===== config.mk =====
export PLATFORM = asap7
export DESIGN_NAME = micro_sequencer
export DESIGN_NICKNAME = d
export VERILOG_FILES = /design/src/rtl/micro_sequencer.sv
export SDC_FILE = /design/constraint.sdc
export NUM_CORES = 1
export LEC_CHECK = 0
export ABC_AREA = 1
export ABC_CLOCK_PERIOD_IN_PS = 663
export BUFFER_PORTS_ARGS = -buffer_cell BUFx2_ASAP7_75t_R
export CAP_MARGIN = 20
export CORE_AREA = 1 1 24.9 25.1
export CORNER = BC
export CTS_CLUSTER_SIZE = 16
export DETAILED_ROUTE_END_ITERATION = 10
export DIE_AREA = 0 0 25.9 26.1
export MAX_ROUTING_LAYER = M5
export PLACE_DENSITY = 0.69
export REMOVE_ABC_BUFFERS = 1
export SYNTH_ARGS = -nofsm -noshare
export SYNTH_HDL_FRONTEND = slang
export SYNTH_SLANG_ARGS = --single-unit

===== constraint.sdc =====
# times in ps, capacitances in fF
create_clock -name i_clk -period 663 [get_ports i_clk]
set_clock_uncertainty 20 [all_clocks]
set_input_delay 99.45 -clock i_clk [delete_from_list [all_inputs] [get_ports i_clk]]
set_output_delay 99.45 -clock i_clk [all_outputs]
set_load 2 [all_outputs]

===== src/rtl/micro_sequencer.sv =====
// Microprogrammed controller for the 4-bit ALU/GRS/shifter datapath, with a writable control store.
// Optional build macro SEQ_SINGLE_STEP_EN: UPC and the register clock enables advance only when i_step is high.
module micro_sequencer #(
   parameter  int UAW = 4,
   localparam int MW  = 19 + UAW
) (
   input  logic           i_clk,
   input  logic           i_rst_n,
   input  logic           i_start,
   input  logic [UAW-1:0] i_startAddr,
   input  logic           i_abort,
   input  logic           i_step,
   input  logic           i_ldWe,
   input  logic [UAW-1:0] i_ldAddr,
   input  logic [MW-1:0]  i_ldData,
   input  logic [3:0]     i_psw,
   output logic           o_ace,
   output logic           o_grsCe,
   output logic           o_pswCe,
   output logic [1:0]     o_stOp,
   output logic [3:0]     o_aluOp,
   output logic           o_dataOe,
   output logic           o_grsOe,
   output logic           o_sOe,
   output logic [1:0]     o_index,
   output logic [UAW-1:0] o_upc,
   output logic           o_busy,
   output logic           o_done,
   output logic           o_err
);
   typedef enum logic {IDLE, RUN} stateT;

   localparam logic [1:0] SEQ_NEXT   = 2'b00;
   localparam logic [1:0] SEQ_JUMP   = 2'b01;
   localparam logic [1:0] SEQ_BRANCH = 2'b10;
   localparam logic [1:0] SEQ_HALT   = 2'b11;

   stateT          r_state;
   logic [UAW-1:0] r_upc;
   logic           r_busy;
   logic           r_done;
   logic           r_err;
   logic [MW-1:0]  r_store [2**UAW];

   logic [MW-1:0]  w_word;
   logic [1:0]     w_seq;
   logic [1:0]     w_csel;
   logic [UAW-1:0] w_target;
   logic [UAW-1:0] w_nextUpc;
   logic           w_exec;
   logic           w_contention;
   logic           w_advance;
   logic           w_unused;

   assign w_word   = r_store[r_upc];
   assign w_seq    = w_word[MW-1 -: 2];
   assign w_csel   = w_word[MW-3 -: 2];
   assign w_target = w_word[MW-5 -: UAW];
   assign w_exec   = (r_state == RUN) && !i_abort && (w_seq != SEQ_HALT);
   assign w_contention = (w_word[5] & w_word[4]) | (w_word[5] & w_word[3]) | (w_word[4] & w_word[3]);

`ifdef SEQ_SINGLE_STEP_EN
   assign w_advance = i_step;
   assign w_unused  = w_word[0];
`else
   assign w_advance = 1'b1;
   assign w_unused  = ^{w_word[0], i_step};
`endif

   assign o_upc  = r_upc;
   assign o_busy = r_busy;
   assign o_done = r_done;
   assign o_err  = r_err;

   always_comb begin
      w_nextUpc = r_upc + UAW'(1);
      case (w_seq)
         SEQ_JUMP:   w_nextUpc = w_target;
         SEQ_BRANCH: if (i_psw[w_csel]) w_nextUpc = w_target;
         default:    ;
      endcase
   end

   // The datapath samples these at the same edge that retires the word, so they must be combinational.
   always_comb begin
      o_ace    = 1'b0;
      o_grsCe  = 1'b0;
      o_pswCe  = 1'b0;
      o_stOp   = 2'b00;
      o_aluOp  = 4'h0;
      o_dataOe = 1'b0;
      o_grsOe  = 1'b0;
      o_sOe    = 1'b0;
      o_index  = 2'b00;
      if (w_exec) begin
         o_ace   = w_word[14] & w_advance;
         o_grsCe = w_word[13] & w_advance;
         o_pswCe = w_word[12] & w_advance;
         o_stOp  = w_word[11:10];
         o_aluOp = w_word[9:6];
         o_index = w_word[2:1];
         if (!w_contention) begin
            o_dataOe = w_word[5];
            o_grsOe  = w_word[4];
            o_sOe    = w_word[3];
         end
      end
   end

   always_ff @(posedge i_clk or negedge i_rst_n) begin
      if (!i_rst_n) begin
         r_state <= IDLE;
         r_upc   <= '0;
         r_busy  <= 1'b0;
         r_done  <= 1'b0;
         r_err   <= 1'b0;
         for (int i = 0; i < 2**UAW; i++) r_store[i] <= '0;
      end else begin
         r_done <= 1'b0;
         case (r_state)
            IDLE: begin
               if (i_ldWe) r_store[i_ldAddr] <= i_ldData;
               if (i_start) begin
                  r_upc   <= i_startAddr;
                  r_err   <= 1'b0;
                  r_busy  <= 1'b1;
                  r_state <= RUN;
               end
            end
            RUN: begin
               if (i_abort) begin
                  r_busy  <= 1'b0;
                  r_state <= IDLE;
               end else if (w_seq == SEQ_HALT) begin
                  r_busy  <= 1'b0;
                  r_done  <= 1'b1;
                  r_state <= IDLE;
               end else begin
                  if (w_contention) r_err <= 1'b1;
                  if (w_advance) r_upc <= w_nextUpc;
               end
            end
            default: r_state <= IDLE;
         endcase
      end
   end
endmodule


# Yosys cells after proc, flatten, opt, wreduce, memory -nomap -nowiden
# Cells that the tools add are included.
# op_classes
addsub	1
magnitude_cmp	4
n_eq_ne	9
muxes	42
n_bitwise	8
reduce_logical	8
# op_table
op	n
368-bit bitwise mux	1
23-bit binary-select mux with 4-bit select	1
23-bit demux with 4-bit select	1
23-bit two-way mux	3
1-bit two-way mux	23
4-bit two-way mux	5
4-bit one-hot mux with 2 select lines	2
5-bit greater-or-equal comparator (second input constant)	2
4-bit inverter with 5-bit output	2
2-bit != test (second input constant)	4
1-bit one-hot mux with 2 select lines	3
5-bit by 1-bit < comparator with 1-bit output (second input constant)	1
4-bit by 1-bit adder with 4-bit output (second input constant)	1
2-bit == test (second input constant)	2
2-bit two-way mux	2
2-bit AND reduction	2
4-bit AND reduction	1
1-bit bitwise AND	3
1-bit logical AND	3
2-bit by 3-bit < comparator with 1-bit output (second input constant)	1
3-bit by 2-bit != test with 1-bit output (second input constant)	1
3-bit AND reduction	1
1-bit binary-select mux with 2-bit select	1
2-bit by 1-bit == test with 1-bit output (second input constant)	1
other kinds (4)	5
# word_totals
ff_bits	376
input_bits	41
output_inout_bits	21
wordCells	93

# Longest topological paths before layout
# depth
depth_word	11
ltp_mapped	14
ltp_nobuf	13

# Worst setup path before layout
# No wires, ideal clock.
# synth_timing
path_type	flip-flop to output port
from	register r_upc[0], in the netlist o_upc[0]
to	output port o_aluOp[0]
arrival_ps	241.0
required_time_ps	543.6
setup_slack_ps	302.5
stages_incl_launch_ff	10
n_path_buf	4
path_cell_list	DFFASRHQNx1 INVx3 NOR2x2 BUFx2 BUFx2 BUFx2 BUFx2 AO221x1 OA21x2 OA21x2
# synth_via
elab_chain_len	7
# synth_rtl
element	line_no	text
start, declared	39	logic [UAW-1:0] r_upc;
start signal, assigned	124	r_upc <= i_startAddr;
start signal, assigned	140	if (w_advance) r_upc <= w_nextUpc;
4-bit inverter with 5-bit output (not written as such) (*)	55	assign w_word = r_store[r_upc];
23-bit binary-select mux with 4-bit select (*)	55	
23-bit two-way mux (not written as such) (*) (2 in a row)	55	
2-bit != test	59	assign w_exec = (r_state == RUN) && !i_abort && (w_seq != SEQ_HALT);
1-bit logical AND	59	
4-bit two-way mux (*)	95	if (w_exec) begin
end, declared	21	output logic [3:0] o_aluOp,
# Mark *: on every way between the ends. The rest lies on a longest branch, timed or not. The select of a mux whose other input is x is not followed.

# Worst setup path in the final report
# layout_timing
from	register r_upc[0], in the netlist o_upc[0]
to	output port o_grsOe
# layout_via
elab_chain_len	9
# layout_rtl
element	line_no	text
4-bit inverter with 5-bit output (not written as such) (*)	55	
23-bit binary-select mux with 4-bit select (*)	55	
23-bit two-way mux (not written as such) (*) (2 in a row)	55	
1-bit bitwise AND	60	assign w_contention = (w_word[5] & w_word[4]) | (w_word[5] & w_word[3]) | (w_word[4] & w_word[3]);
1-bit bitwise OR (2 in a row)	60	
1-bit two-way mux	102	if (!w_contention) begin
1-bit two-way mux (*)	95	
end, declared	23	output logic o_grsOe,
# Marked as above.

==> results.md <==
- The worst register-to-register path has a depth of 10.
- The die is 26.10 um tall.
- Sorting the synthesized cells by area gives the leading types as DFFASRHQNx1 (48%), AO21x1 (10%), NOR2x1 (9.5%).
- The wire-length estimate of the detail-placed layout is 3658 um.
- The cell total after placement is 2543.
- The total via count after detailed routing is 19680.
- The global-route wire length before repair is 9664 um.
- The switching share of power is 36.97%.
- The power per cell area is 12790 nW/um^2.
- The synthesized netlist occupies a cell area of 282.1 sq um.
- The remaining antenna violation count is 0.
- The run finished with clean final reports.
- Clock-pin slew was measured on the worst setup and hold paths at 11 ps.
- Summing the sequential cell areas from Yosys gives 48.38% of the chip area.
- CTS saw 360 sinks.
- Counting flops and latches in the post-synthesis netlist gives 360.
- The post-cts repair resize count is 0.
- Excluding fillers, the count of instances in the completed layout stands at 2571.
- The mean instance size in the synthesized netlist is 0.1364 sq um.
- Cell internal power was estimated by the tool at 2.480 mW.
- The number of endpoints with negative hold slack in the final report came to 0.
- 0 antenna diodes ended up in the layout.
- The final worst-path cycle share is 85.64%.
- The total CTS buffers is 26.
- Summed over all layers, the global routing overflow is 0.
- Relative to the synthesized area, the layout overhead comes to 9.035%.
- The flip-flop cell with the highest count after synthesis is DFFASRHQNx1.
- The number of hold buffers added after CTS is 0.
- The first detailed-routing pass ran for 4 iterations.
- The worst setup slack before clock tree synthesis is 173.6 ps.
- Entering global routing, the biggest net connects 121 pins.
- Global routing used 14.67% of the available tracks.
- The kind of capture point of the worst setup path is an output pin.
- In this run the static leakage power is 133.2 nW.
- In this run the number of H-tree levels came out at 1.
- The number of distinct library cells after synthesis is 35.
- The startpoint class of the critical path is a flip-flop.
- The M3 layer wire length in the routed design is 3143 um.
- Headroom to the max-slew limit came out at 17.16%.
- The cell count after synthesis came out at 2068.
- The completed layout was analyzed and its total power is 3.935 mW.
- The number of port buffers is 59.
- Combinational logic burns 47.3% of the power.
- Post-CTS timing repair inserted 0 buffers for setup.
- The initial utilization of the core area, before any placement, comes to 49.74%.
- The number of endpoints failing setup at the final stage is 0.
- The synthesized netlist devotes 0.1706% of its cell area to XOR and XNOR gates.
- For this run, the top clock speed supported by timing is 1.761 GHz.
- The worst path needs 567.8 ps of the cycle, external delays included.
- For this run, the number of Yosys warnings is 1.
- The library cell with the largest summed area after synthesis is DFFASRHQNx1.
- The net count of the finished layout is 2436.
- The critical path is of the reg2out type.
- Of the total synthesized cell area, the portion taken by AND, OR, NAND and NOR gates is 15.53%.
- The fraction of the mapped netlist area in compound gates is 26.77%.
- At the later pin of the worst-skew pair, clock insertion delay measures 74 ps.
- Setup repair after global routing left no endpoint under its margin.
- 62 I/O pins were placed.
- The share of post-route cells with drive strength above 1 is 16.58%.
- Sorting the synthesized cells by how often they occur yields DFFASRHQNx1 (360), AO21x1 (334), INVx1 (322), NOR2x1 (305), OA21x2 (245).
- The average routed wire per standard cell is 2.486 um.
- After detailed routing, the total wire length is 6392 um.
- The share of total power dissipated in the clock network is 16.5%.
- The worst-case IR drop observed on VDD is 4.501 mV.
- Routability-driven placement finished with a final weighted congestion of 0.6011.
- The launching point of the worst reg2reg path is o_upc[0]$_DFFE_PN0P_.
- The die outline area is 676.0 sq um.
- STA puts the critical path data arrival time at 448 ps.
- After Yosys synthesis, full adders, half adders and majority gates account for 0% of the synthesized area.
- Setup slack on the worst reg-to-reg path comes out at 267 ps.
- The transition time of the tightest slew-check pin is 265.1 ps.
- In the routed design, unresolved DRC markers number 0.
- Max-cap violations in this run came to 0.
- The required time at the endpoint of the critical path is 544 ps.
- By instance count, the leading cell after synthesis is DFFASRHQNx1.
- The standard-cell row count is 88.
- The tightest min-delay check is of the in2async type.
- At the end of the flow the core is filled with cells to 54.23%.
- TritonCTS built the clock tree.
- Detailed routing placed a total of 772 um of wire on M4.
- Dividing the detail-routed via count by the number of cells gives 7.654.
- The async set-reset flop share out of synthesis is 100.0%.
- The post-layout worst setup margin is 95.23 ps.
- The die is 25.90 um wide.
- The power dissipated by switching net loads is 1.455 mW.
- Counting the fill cells in the layout gives 3034.
- Of all nets on the critical path, the largest fanout is 32.
- The combinational family with the most area after synthesis is compound AO/OA/AOI/OAI gates.
- The capture point of the worst reg-to-reg path is o_err$_DFFE_PN0P_.
- The maximum buffer depth of the clock tree is 3.
- The buffer cell driving the clock tree root is BUFx8.
- The worst slack on hold paths is 9.105 ps.
- The length of routed wiring on M2 is 2351 um.
- The number of global-route vias before repair came to 17230.
- After synthesis, the largest area contributor takes up 48.38% of total cell area.
- The final max-slew violation count is 0.
- The sequential power share is 36.2%.
- The core region is 567.1 sq um.
- The DRC marker count from the first detailed-route iteration is 576.
cell usage in the layout (no fill, tap or decap), drive strengths merged, types with 34 or more instances in the layout:
cell type  Yosys  final
OA21         245    245
DFFASRHQN    360    360
TIEHI          1    360
OAI21         36     36
BUF          151    118
AO221         55     55
AO21         334    334
NAND2        139    139
NOR2         310    310
INV          326    326
AOI21         34     34
flip-flops by register name (all words and copies together) (netlist names):
signal,count
r_state,1
o_busy,1
r_store,352
o_err,1
o_upc,4
o_done,1
through the flow:
stage / TNS (ps) / instance area (sq um)
6_report: 0 / 307.6
5_1_grt: 0 / 307.6
4_1_cts: 0 / 307.6
3_5_place_dp: 0 / 299.0
3_3_place_gp: 0 / 299.0
2_1_floorplan: -2731 / 286.3
area by class of cell:
cell class / instances / area [sq um] / area share [%]
clock buffer: 27 / 8.223 / 2.674
clock inverter: 1 / 0.3208 / 0.1043
inverter: 326 / 14.33 / 4.660
multi-input combinational: 1230 / 119.8 / 38.95
sequential: 360 / 136.5 / 44.37
tap: 176 / 5.132 / 1.669
tie: 360 / 15.75 / 5.120
timing repair buffer: 91 / 7.552 / 2.456
routing by layer:
layer | up-vias | share of wire [%] | track usage (%)
M7 | - | 0 | -
M6 | 0 | 0 | -
M5 | 0 | 2.0 | 1.478
M4 | 93 | 12 | 1.717
M3 | 1351 | 49 | 23.44
M2 | 11290 | 37 | 28.25
M1 | 6946 | - | -
worst max-delay path by stage:
stage,startpoint,to,slack [ps]
6_report,o_upc[0]$_DFFE_PN0P_,o_grsOe,95
3_3_place_gp,o_upc[1]$_DFFE_PN0P_,o_pswCe,174
2_1_floorplan,o_upc[0]$_DFFE_PN0P_,o_pswCe,-167
5_1_grt,o_upc[0]$_DFFE_PN0P_,o_dataOe,82
4_1_cts,o_upc[1]$_DFFE_PN0P_,o_pswCe,95
3_5_place_dp,o_upc[0]$_DFFE_PN0P_,o_grsOe,174
critical path, stage by stage (launching register included):
cell and delay [ps]:
DFFASRHQNx1 48, INVx3 37, NOR2x2 54, INVx2 38, OA21x2 25, AND3x1 22, NOR2x1 14, NOR2x2 14
OA211x2 56, AND4x1 36, BUFx2 17
logic make-up after synthesis:
logic type	Yosys count
AO/OA/AOI/OAI	739
flip-flops	360
buffers and inverters	477
XOR/XNOR	3
AND/OR/NAND/NOR	488
other	1
power groups by stage:
stage	Sequential (mW)	Clock, mW	Combinational, mW
5_1_grt	1.44	0.675	1.95
3_3_place_gp	1.44	0	1.83
3_5_place_dp	1.44	0	1.85
2_1_floorplan	1.50	0	1.58
6_report	1.42	0.647	1.86
4_1_cts	1.42	0.651	1.86
Power figures use the tool's default switching activity.
